===== src/rtl/fsm_seq_detect.sv =====
// fsm_seq_detect: parametrised serial pattern detector with overlap control and match counter
//   Build option: define FSM_SEQ_DETECT_SAT_EN to make match_count saturate instead of wrap.
//   clk         rising-edge clock
//   reset       asynchronous active-high reset
//   in_valid    qualifies in this cycle
//   in          serial data bit
//   match       one-cycle registered detect pulse
//   state       IDLE=0, FILL=1, RUN=2
//   fill        valid bits in history, saturates at W
//   history     last W bits received, newest at LSB
//   match_count matches since reset
module fsm_seq_detect #(
    parameter int             W       = 4,
    parameter logic [W-1:0]   PATTERN = 4'b1011,
    parameter bit             OVERLAP = 1'b1,
    parameter int             CNT_W   = 8
) (
    input  logic                     clk,
    input  logic                     reset,
    input  logic                     in_valid,
    input  logic                     in,
    output logic                     match,
    output logic [1:0]               state,
    output logic [$clog2(W+1)-1:0]   fill,
    output logic [W-1:0]             history,
    output logic [CNT_W-1:0]         match_count
);
    localparam int FW = $clog2(W + 1);
    localparam logic [FW-1:0] FULL = FW'(W);
    typedef enum logic [1:0] {IDLE = 2'd0, FILL = 2'd1, RUN = 2'd2} state_t;
    state_t st, st_n;
    logic [FW-1:0] fill_inc, fill_n;
    logic [W-1:0] hist_n;
    logic [CNT_W-1:0] cnt_n;
    logic hit;
    assign state = st;
    always_ff @(posedge clk or posedge reset) begin
        if (reset) begin
            st          <= IDLE;
            fill        <= '0;
            history     <= '0;
            match       <= 1'b0;
            match_count <= '0;
        end else begin
            st          <= st_n;
            fill        <= fill_n;
            history     <= hist_n;
            match       <= hit;
            match_count <= cnt_n;
        end
    end
    always_comb begin
        hist_n   = in_valid ? {history[W-2:0], in} : history;
        fill_inc = (fill == FULL) ? FULL : fill + FW'(1);
        // fill gating keeps the all-zero reset history from matching PATTERN=0
        hit      = in_valid && (fill_inc == FULL) && (hist_n == PATTERN);
        fill_n   = fill;
        st_n     = st;
        if (in_valid) begin
            // non-overlapping mode restarts the window; history itself keeps shifting
            fill_n = (hit && !OVERLAP) ? '0 : fill_inc;
            st_n   = (hit && !OVERLAP) ? IDLE : ((fill_inc == FULL) ? RUN : FILL);
        end
`ifdef FSM_SEQ_DETECT_SAT_EN
        cnt_n = (hit && match_count != '1) ? match_count + CNT_W'(1) : match_count;
`else
        cnt_n = hit ? match_count + CNT_W'(1) : match_count;
`endif
    end
endmodule


===== config.mk =====
export PLATFORM = ihp-sg13g2
export DESIGN_NAME = fsm_seq_detect
export DESIGN_NICKNAME = d
export VERILOG_FILES = /design/src/rtl/fsm_seq_detect.sv
export SDC_FILE = /design/constraint.sdc
export NUM_CORES = 1
export LEC_CHECK = 0
export ABC_AREA = 1
export BUFFER_PORTS_ARGS = -buffer_cell sg13g2_buf_2
export CAP_MARGIN = 10
export CORE_AREA = 20 20 83 86
export CTS_BUF_LIST = sg13g2_buf_16
export CTS_CLUSTER_SIZE = 6
export DETAILED_ROUTE_END_ITERATION = 10
export DIE_AREA = 0 0 103 106
export SYNTH_ARGS = -nofsm -noshare
export SYNTH_HDL_FRONTEND = slang
export SYNTH_SLANG_ARGS = --single-unit
export TNS_END_PERCENT = 30

===== constraint.sdc =====
create_clock -name clk -period 2.2 [get_ports clk]
set_input_delay 0.44 -clock clk [delete_from_list [all_inputs] [get_ports clk]]
set_output_delay 0.44 -clock clk [all_outputs]
set_load 0.02 [all_outputs]

==> summary.md, run 1 <==
| Metric | Value |
|---|---|
| Yosys cell types | 18 |
| Cts repair resizes | 0 |
| Die ar. | 10900 um2 |
| Chip width | 103 um |
| CTS tree | built |
| Compound-Gate Fraction of Synth Area | 0.0513 |
| Hold Buf Count CTS | 0 |
| Post-CTS setup buffer count | 0 |
| Total number of vias | between 500 and 600 |
| Main combinational cell family by area after synthesis | simple AND/OR/NAND/NOR gates |
| IO Pins | 22 |
| R2R Setup Slk | 1.20 ns |
| ANT nets after route | 0 |
| Yosys warns | 1 |
| DP Wirelength | 1.90 mm |
| Syn Std Cell Area | 1480 um2 |
| Max Cap Viol | 0 |
| Clock Path Buffers | 2 |
| Leak Pwr | 131 nW |
| Outcome | complete, no violations |
| Crit-path cells | buf_2 -> buf_1 -> nand2_2 -> nor2_2 -> nand2_2 -> nor2_2 -> inv_2 -> nor2_2 -> xnor2_1 |
| Area of the core | between 3000 and 4000 um2 |
| Max Slew Vio Count | 0 |
| Tap Count | 0 |
| WP data arrival | 1.31 ns |
| WL per Instance | 22.4 um |
| Worst R2R Start | fill[1] |
| Sequential share of the synthesized area | 0.594 |
| DR WL Metal4 | roughly 30 um |
| Worst Setup Start Kind | input pin |
| Hold WC Path Type | register to register |
| CP required | 2.20 ns |
| Clock skew | 0.000708 ns |
| Flops & latches, synth | 18 |
| Pins over their fanout limit | 0 |
| Max incr delay on CP | 0.20 ns |
| Reg clk slew, reported paths | 0.02 ns |
| Final wirelength | 2.40 mm |
| Number of vias per cell | ~5.2 |
| Post-synth top area share | 0.594 |
| Tmin final | 1.31 ns |
| Avg Inst Size Synth | 19.3 um2 |
| Htree depth | 2 |
| Filler Cell Count | about 230 |
| First DRT Iteration DRCs | 25 |
| GRT overflow | 0 |
| Critical Path Most Common Cell | nor2_2 |
| Worst Setup EP | match_count[2] |
| Largest net degree at the start of global routing | 9 |
| Root Driver | buf_16 |
| GP Congestion | around 0.49 |
| Area growth syn-to-layout | 27.3% |
| Global-route wire length before repair | between 3 and 4 mm |
| Number of diodes | 0 |
| DR WL Metal3 | 989 um |
| Power density over the cells | 625 nW/um2 |
| Initial antenna violation count | 0 |
| Total power draw | 1.18 mW |
| Simple-gate portion of the synthesized area | 0.182 |
| Clock Sink Count | 18 |
| Post-synthesis xor/xnor area fraction | 0.0782 |
| Syn Nets | 81 |
| Mux cell area share after synthesis | 0.0134 |
| Crit path kind | input pin to register |
| Final setup violation count | 0 |
| I/O Buffers | 21 |
| First drt pass iteration count | 4 |
| Crit-path max FO | 8 |
| Crit-path slowest cell | buf_1 |
| Num CTS Buffers | 5 |
| Fraction of layout cells with a size suffix above 1 | 0.374 |
| Clock latency on the worst-skew pair | 0.13 ns |
| Syn Inst Count | 77 |
| Worst R2R Path Depth | 7 |
| Setup repair after global routing missed its margin | false |
| Die Y | 106 um |
| CP endpoint kind | register |
| Worst setup startpoint | in_valid |
| Hold Slack | 0.273 ns |
| Initial Util | 0.393 |
| Std cell rows | 16 |
| RR Endpoint | match_count[2] |
| Worst VDD drop | 2600 uV |
| Highest clock rate | 0.763 GHz |
| DR DRC count | 0 |
| Gr usage total | 0.0352 |
| Tcrit/Tclk final | 0.596 |
| Largest area contributor in the netlist | dfrbpq_1 |
| DRT Metal2 WL | 1.38 mm |
| Setup TNS | 0 ns |
| Vias in the first global route | roughly 630 |
| Max-slew headroom | 0.910 |
| Worst-margin pin slew | 0.225 ns |
| Final nets | 111 |
| Synth top area cells | dfrbpq_1 59%, xnor2_1 6.8%, nand2_2 4.4%, nor2_1 4.4%, inv_1 3.3% |
| Final hold vios | 0 |
==> Yosys cell counts <==
master,n
nand2_2,6
a21oi_1,4
nand3_1,3
inv_8,1
a21o_1,1
xnor2_1,7
mux2_2,1
xor2_1,1
dfrbpq_1,18
nor2b_1,1
inv_1,9
inv_2,1
nor2_2,4
nand2_1,6
o21ai_1,3
nor2_1,9
buf_16,1
nor3_2,1
==> cell usage in the layout, fill, tap and decap left out, drive strengths merged <==
master,count
a21o,1
xnor2,7
mux2,1
buf,29
a21oi,4
nor3,1
inv,13
o21ai,3
nor2b,1
dfrbpq,18
nor2,13
nand2,12
nand3,3
xor2,1
==> per-stage QoR <==
stage | area [um2] | utilization | setup slack, ns | instances
after CTS | 1890 | 0.500 | 0.874 | 107
after floorplan | 1480 | - | 1.10 | 77
after global routing | 1890 | 0.500 | 0.767 | 107
after global placement | 1650 | 0.438 | 0.777 | 100
after detailed placement | 1650 | 0.438 | 0.741 | 100
final | 1890 | 0.500 | 0.890 | 107
==> layer usage <==
layer / GRT usage / vias up / share of wire
Metal5: 0 / - / 0
Metal4: 0 / 0 / 0.013
Metal3: 0.0497 / 2 / 0.41
Metal2: 0.0984 / 233 / 0.57
Metal1: - / 317 / -
==> cell families (layout without fill, tap and decap cells) <==
| group | after synthesis | count (layout) |
|---|---|---|
| and+or+nand+nor | 30 | 30 |
| DFF | 18 | 18 |
| buffers and inverters | 12 | 42 |
| AOI/OAI and AO/OA | 8 | 8 |
| xor gates and xnor gates | 8 | 8 |
| muxes | 1 | 1 |
==> worst min-delay path by stage <==
| stage | from | to | slack [ns] | cells after the start |
|---|---|---|---|---|
| 3_3_place_gp | match_count[7] | match_count[7] | 0.27 | 1 |
| 2_1_floorplan | match_count[7] | match_count[7] | 0.32 | 1 |
| 4_1_cts | match_count[7] | match_count[7] | 0.28 | 1 |
| 5_1_grt | match_count[7] | match_count[7] | 0.30 | 1 |
| 6_report | match_count[7] | match_count[7] | 0.27 | 1 |
| 3_5_place_dp | match_count[7] | match_count[7] | 0.27 | 1 |
==> state kept, by name, indices dropped and copies added (netlist names) <==
register,cells
state,2
history,4
match_count,8
fill,3
match,1
==> worst max-delay path, delay by kind of cell <==
kind | cells | cell delay, ns
AND/OR/NAND/NOR | 5 | 0.44
XOR/XNOR | 1 | 0.10
buffers and inverters | 3 | 0.35
==> cell type report <==
cell class	instances	area, um2	share of cell area
clock inverters	2	10.9	0.00576
clock buffers	5	227	0.120
repair buffers	24	212	0.112
multi-input cells	47	483	0.256
inverters	11	74.4	0.0394
flip-flops and latches	18	882	0.467
==> power breakdown <==
part	total (mW)	internal [mW]	switching (mW)
registers	0.568	0.527	0.0410
logic	0.170	0.0722	0.0974
clock network	0.443	0.333	0.111
total	1.18	0.932	0.249
(Power assumes the default switching activity.)
==> inputs of run 2 (changes only) <==
ABC_AREA = 0   (was 1)
clock period = 1.18 ns   (was 2.2 ns; I/O delays follow)
==> run 2 against run 1 <==
Net effect: register-to-register slack got worse by 1.0 ns; synthesized cell count decreased by 18%; power up 88%; critical endpoint is now match_count[6].
==> summary.md, run 2 <==
| Metric | Value |
|---|---|
| Die ar. | 10900 um2 (unchanged) |
| Std cell rows | 16 (unchanged) |
| Fraction of layout cells with a size suffix above 1 | 0.323 (-0.0513) |
| Clock Path Buffers | 2 (unchanged) |
| Final Core Density | 0.486 (-0.0149) |
| Synth cell count leaders | 18 x dfrbpq_1, 9 x xnor2_1, 5 x nand3_1 |
| Area of the core | 3770 um2 (unchanged) |
| GP Congestion | 0.487 (-1.0%) |
| IO Pins | 22 (unchanged) |
| Chip width | 103 um (unchanged) |
| Flops & latches, synth | 18 (unchanged) |
| Highest clock rate | approximately 0.98 GHz |
| Max-slew headroom | 0.901 (-0.00977) |
| Power density over the cells | 1210 nW/um2 (+94%) |
| Max Slew Vio Count | 0 (unchanged) |
| Main synth FF type | dfrbpq_1 |
| Final setup violation count | 0 (unchanged) |
| Crit path max-delay family | simple AND/OR/NAND/NOR gates |
| Worst-margin pin slew | 0.249 ns (+0.0245 ns) |
| Max incr delay on CP | 0.21 ns (about the same) |
| Hold Slack | 0.287 ns (+0.0145 ns) |
| Largest area contributor in the netlist | dfrbpq_1 |
| Gr usage total | 0.0333 (-0.00183) |
| Buf/Inv on CP | 1 (-2) |
| Tmin final | around 1.0 ns |
| Die Y | 106 um (unchanged) |
| Final setup margin | 0.155 ns (-0.735 ns) |
| Syn Inst Count | 63 (-18%) |
| Htree depth | 2 (unchanged) |
| Number of diodes | 0 (unchanged) |
| CTS tree | built |
| First drt pass iteration count | 2 (-2) |
| Synth top area cells | dfrbpq_1 62%, xnor2_1 9.1%, mux2_1 5.1%, buf_16 3.2%, nand3_1 3.2% |
| First DRT Iteration DRCs | 15 (-40%) |
| Num CTS Buffers | 5 (unchanged) |
| ANT nets after route | 0 (unchanged) |
| Hold Path Stages | 1 (unchanged) |
| Commonest non-fill, non-tap cells in the layout | 22 x buf_2, 18 x dfrbpq_1, 9 x xnor2_1 |
| Root Driver | buf_16 |
| Post-synth top area share | 0.618 (+0.0234) |
| Max reg flops | 8 (unchanged) |
| Max Cap Viol | 0 (unchanged) |
| Hold Buf Count CTS | 0 (unchanged) |
| Setup TNS | 0 ns (unchanged) |
| Clock latency on the worst-skew pair | 0.13 ns (about the same) |
| Tap Count | 0 (unchanged) |
| Clock skew | 0.00216 ns (+0.00145 ns) |
| Outcome | complete, no violations |
| Commonest non-fill, non-tap cell in the layout | buf_2 |
| CP endpoint kind | register |
| Pins over their fanout limit | 0 (unchanged) |
| Yosys warns | 1 (unchanged) |
| Number of vias per cell | 5.40 (+4.6%) |
| Initial Util | 0.378 (-0.0149) |
| Setup repair after global routing missed its margin | false |
| Register area | 882 um2 (unchanged) |
| DR WL Metal4 | 18 um (-40%) |
| Total number of vias | 502 (-9.1%) |
| Top-count cell post-synth | dfrbpq_1 |
| Tcrit/Tclk final | 0.869 |
| CP required | 1.19 ns (-1.01 ns) |
| Largest register by flop count | match_count |
| Crit-path slowest cell | dfrbpq_1 |
| Hold WC Path Type | register to register |
| WL per Instance | 25.1 um (+12%) |
| DR WL Metal3 | 968 um (-2.1%) |
| Crit path kind | register to register |
| Multi-input gate area | 475 um2 (-1.5%) |
| R2R Setup Slk | 0.15 ns (-1.05 ns) |
| Avg Inst Size Synth | 22.7 um2 (+18%) |
| WP depth | 5 (-4) |
| Placed Area | 1590 um2 (-3.4%) |
| Final hold vios | 0 (unchanged) |
| Final nets | 97 (-13%) |
| Crit-path max FO | 8 (unchanged) |
| Post-route cell area | 1830 um2 (-3.0%) |
| Largest net degree at the start of global routing | 9 (unchanged) |
| Crit-path cells | nand2b_1 -> o21ai_1 -> buf_2 -> nand4_1 -> xnor2_1 |
| Initial antenna violation count | 0 (unchanged) |
| Reg clk slew, reported paths | 0.02 ns (about the same) |
| Clock Sink Count | 18 (unchanged) |
| WP data arrival | 1.03 ns (-0.28 ns) |
| Vias in the first global route | 563 (-10%) |
| Cts repair resizes | 0 (unchanged) |
| Placement Setup Slack | 0.133 ns (-0.609 ns) |
| DP Wirelength | 1.86 mm (-2.2%) |
| Global-route wire length before repair | 3.79 mm (-3.3%) |
| Final wirelength | 2.33 mm (-2.6%) |
| Filler Cell Count | 210 (-6.7%) |
| Syn Nets | 67 (-17%) |
| I/O Buffers | 21 (unchanged) |
| Worst VDD drop | 2250 uV (-14%) |
| Yosys cell types | 18 (unchanged) |
| DRT Metal2 WL | 1.35 mm (-2.1%) |
| GRT overflow | 0 (unchanged) |
| Leak Pwr | 136 nW (+4.4%) |
| Sequential share of the synthesized area | 0.618 (+0.0234) |
| Worst Setup Start Kind | register |
| Worst R2R Path Depth | 5 (-2) |
| DR DRC count | 0 (unchanged) |
| Post-CTS setup buffer count | 0 (unchanged) |
| Area growth syn-to-layout | 28.3% |
| Largest registers in the final layout | match_count (8), history (4), fill (3) |
| Syn Std Cell Area | 1430 um2 (-3.8%) |
## run 2: changes by cell type after synthesis, sizes merged, moves of 2 or more
| cell | previous run | this run |
|---|---|---|
| inv | 11 | 3 |
| nand3 | 3 | 5 |
| mux2 | 1 | 4 |
| and2 | 0 | 3 |
| xnor2 | 7 | 9 |
| a21oi | 4 | 0 |
| nor2 | 13 | 0 |
| nand2 | 12 | 6 |
| nand4 | 0 | 3 |
## run 2: cells by family after synthesis
family	after synthesis	synth area share
AO/OA/AOI/OAI	4	0.0254
XOR/XNOR	10	0.102
buffers and inverters	5	0.0496
flip-flops	18	0.618
multiplexers	4	0.0508
AND/OR/NAND/NOR	22	0.155
## run 2: routing by layer
metal | part of all wire | track usage
Metal5 | 0 | 0
Metal4 | 0.0077 | 0
Metal3 | 0.41 | 0.0494
Metal2 | 0.58 | 0.0901
## run 2: area by class of cell
| type | instances | area share |
|---|---|---|
| timing repair buffer | 25 | 0.121 |
| sequential | 18 | 0.481 |
| clock inverter | 2 | 0.00594 |
| clock buffer | 5 | 0.124 |
| multi-input combinational | 40 | 0.259 |
| inverter | 3 | 0.00891 |
## run 2: through the flow
step           total power [mW]  std cells
6_report                   2.22         93
5_1_grt                    2.31         93
4_1_cts                    2.24         93
3_5_place_dp               1.41         86
3_3_place_gp               1.41         86
2_1_floorplan              1.28         63
## run 2: path summary, 6_finish.rpt
kind / startpoint / end
setup / recovery: fill[1] / match_count[6]
hold / removal: match_count[7] / match_count[7]
setup reg to reg: fill[1] / match_count[6]
hold reg to reg: match_count[7] / match_count[7]
max in group asynchronous: reset / match_count[1]
min in group asynchronous: reset / history[3]
## run 2: worst reg2reg max path, delay by kind of cell (launching register included)
family,cells,stage delay [ns]
simple gates,2,0.25
flops,1,0.21
compound gates,1,0.17
buf+inv,1,0.16
xor+xnor,1,0.12
## run 2: power breakdown
| group | total (mW) | internal [mW] | switching [mW] |
|---|---|---|---|
| Combinational | 0.326 | 0.145 | 0.182 |
| Sequential | 1.07 | 0.994 | 0.0762 |
| Clock | 0.822 | 0.620 | 0.201 |
| Total | 2.22 | 1.76 | 0.459 |
==> inputs of run 3 (changes only) <==
ABC_AREA = unset   (was 0)
REMOVE_ABC_BUFFERS = 1   (was unset)
==> run 3 against run 2 <==
Net effect: via count fell by 0.20%; sequential share of layout area barely moved; first-iteration DRC count fell by 20%; clock power rose by 0.6%; critical path type unchanged.
==> summary.md, run 3 (same netlist as run 2, synthesis figures left out) <==
| Metric | Value |
|---|---|
| Outcome | complete, no violations |
| Vias in the first global route | 535 (-5.0%) |
| Die Y | 106 um (unchanged) |
| Max Cap Viol | 0 (unchanged) |
| Worst-margin pin slew | 0.242 ns (-0.00723 ns) |
| Final wirelength | 2.42 mm (+3.7%) |
| Number of vias per cell | 5.39 (-0.20%) |
| Setup repair after global routing missed its margin | false |
| Crit path max-delay family | simple AND/OR/NAND/NOR gates |
| DR DRC count | 0 (unchanged) |
| Tcrit/Tclk final | 0.875 (+0.00576) |
| CP endpoint kind | register |
| Final setup violation count | 0 (unchanged) |
| Initial Util | 0.378 (unchanged) |
| Global-route wire length before repair | 3.82 mm (+0.95%) |
| IO Pins | 22 (unchanged) |
| Clock latency on the worst-skew pair | 0.13 ns (about the same) |
| Max Slew Vio Count | 0 (unchanged) |
| Largest register by flop count | match_count |
| First drt pass iteration count | 2 (unchanged) |
| Tmin final | 1.03 ns (+0.00680 ns) |
| Area growth syn-to-layout | 28.5% (about the same) |
| Worst Hold Launch | match_count[5] |
| Filler Cell Count | 210 (unchanged) |
| Commonest non-fill, non-tap cells in the layout | 23 x buf_2, 18 x dfrbpq_1, 9 x xnor2_1 |
| RR Endpoint | match_count[6] |
| Worst R2R Path Depth | 5 (unchanged) |
| DP Wirelength | 1.88 mm (+0.75%) |
| Setup TNS | 0 ns (unchanged) |
| Commonest non-fill, non-tap cell in the layout | buf_2 |
| Crit path kind | register to register |
| DR WL Metal3 | 1.05 mm (+8.6%) |
| Chip width | 103 um (unchanged) |
| Gr usage total | 0.0352 (+0.00183) |
| Clock skew | 0.00102 ns (-0.00114 ns) |
| Crit-path cells | nand2b_1 -> o21ai_1 -> buf_2 -> nand4_1 -> xnor2_1 |
| Die ar. | 10900 um2 (unchanged) |
| Total number of vias | 501 (-0.20%) |
| Area of the core | 3770 um2 (unchanged) |
| Leak Pwr | 136 nW (-0.53%) |
| Final nets | 97 (unchanged) |
| DRT Metal2 WL | 1.36 mm (+1.0%) |
| ANT nets after route | 0 (unchanged) |
| Crit-path max FO | 8 (unchanged) |
| GRT overflow | 0 (unchanged) |
| Max incr delay on CP | 0.20 ns (about the same) |
| Final hold vios | 0 (unchanged) |
| Pins over their fanout limit | 0 (unchanged) |
| Largest net degree at the start of global routing | 9 (unchanged) |
| Hold endpoint | match_count[5] |
| Tap Count | 0 (unchanged) |
| Num CTS Buffers | 5 (unchanged) |
| Power density over the cells | 1220 nW/um2 (+0.41%) |
| Largest registers in the final layout | match_count (8), history (4), fill (3) |
| DR WL Metal4 | 6 um (-67%) |
| Worst R2R Start | fill[1] |
| Clock Sink Count | 18 (unchanged) |
| Worst VDD drop | 3690 uV (+64%) |
| Fraction of layout cells with a size suffix above 1 | 0.333 (+0.0108) |
| Reg clk slew, reported paths | 0.02 ns (about the same) |
| CP required | 1.19 ns (about the same) |
| Clock Path Buffers | 2 (unchanged) |
| Max reg flops | 8 (unchanged) |
| I/O Buffers | 21 (unchanged) |
| Hold Path Stages | 1 (unchanged) |
| WL per Instance | 26.0 um (+3.7%) |
| Initial antenna violation count | 0 (unchanged) |
| CTS tree | built |
| Std cell rows | 16 (unchanged) |
| GP Congestion | 0.494 (+1.4%) |
| Root Driver | buf_16 |
| Htree depth | 2 (unchanged) |
| Final setup margin | 0.148 ns (-0.00680 ns) |
| First DRT Iteration DRCs | 12 (-3) |
| Highest clock rate | 0.969 GHz (-0.66%) |
| Placement Setup Slack | 0.0908 ns (-0.0421 ns) |
| Number of diodes | 0 (unchanged) |
| Hold Buf Count CTS | 0 (unchanged) |
| Crit-path slowest cell | dfrbpq_1 |
| Hold WC Path Type | register to register |
| R2R Setup Slk | 0.15 ns (about the same) |
| Max-slew headroom | 0.904 (+0.00288) |
| Worst Setup Start Kind | register |
| WP data arrival | 1.04 ns (about the same) |
| Buf/Inv on CP | 1 (unchanged) |
-- run 3: worst max path at each step --
stage	startpoint	depth (start not counted)	slack, ns	to
after detailed placement	fill[1]	5	0.09	match_count[5]
final	fill[1]	5	0.15	match_count[6]
after floorplan	fill[1]	4	0.13	match_count[5]
after global placement	fill[1]	5	0.13	match_count[3]
after CTS	fill[1]	5	0.09	match_count[6]
after global routing	fill[1]	5	0.01	match_count[6]
-- run 3: what timing repair did --
action	in CTS	in global routing
endpoints found under the hold margin	0	0
setup buffers	0	0
gates resized for setup	0	1
endpoints found under the setup margin	0	3
-- run 3: layer usage --
metal   global-route usage  share of wire  vias up
Metal5                   0              0        -
Metal1                   -              -      290
Metal4                   0         0.0025        0
Metal3              0.0520           0.43        2
Metal2              0.0952           0.56      209
-- run 3: per-stage QoR --
stage               std cells  area (um2)  hold slack [ns]  power [mW]  utilization
floorplan                  61        1370            0.317        1.26            -
global placement           86        1590            0.270        1.40        0.423
detailed placement         86        1590            0.289        1.41        0.423
CTS                        93        1830            0.294        2.24        0.486
global route               93        1830            0.308        2.32        0.486
finish                     93        1830            0.289        2.23        0.486
-- run 3: layout make-up --
type | instances | area (um2) | area share
Clock buffer | 5 | 227 | 0.124
Clock inverter | 2 | 10.9 | 0.00593
Inverter | 3 | 16.3 | 0.00890
Multi-Input combinational cell | 40 | 475 | 0.259
Timing Repair Buffer | 25 | 223 | 0.122
Sequential cell | 18 | 882 | 0.481
-- run 3: worst register-to-register path: cells and delay by family, from the launching register on --
family | cells | stage delay (ns)
and+or+nand+nor | 2 | 0.24
DFF | 1 | 0.20
AOI/OAI and AO/OA | 1 | 0.18
buffers and inverters | 1 | 0.17
xor gates and xnor gates | 1 | 0.12
-- run 3: report_power, final --
| group | switching [mW] | internal, mW | total (mW) |
|---|---|---|---|
| registers | 0.0770 | 0.994 | 1.07 |
| logic | 0.187 | 0.145 | 0.332 |
| clock network | 0.207 | 0.621 | 0.827 |
| total | 0.470 | 1.76 | 2.23 |
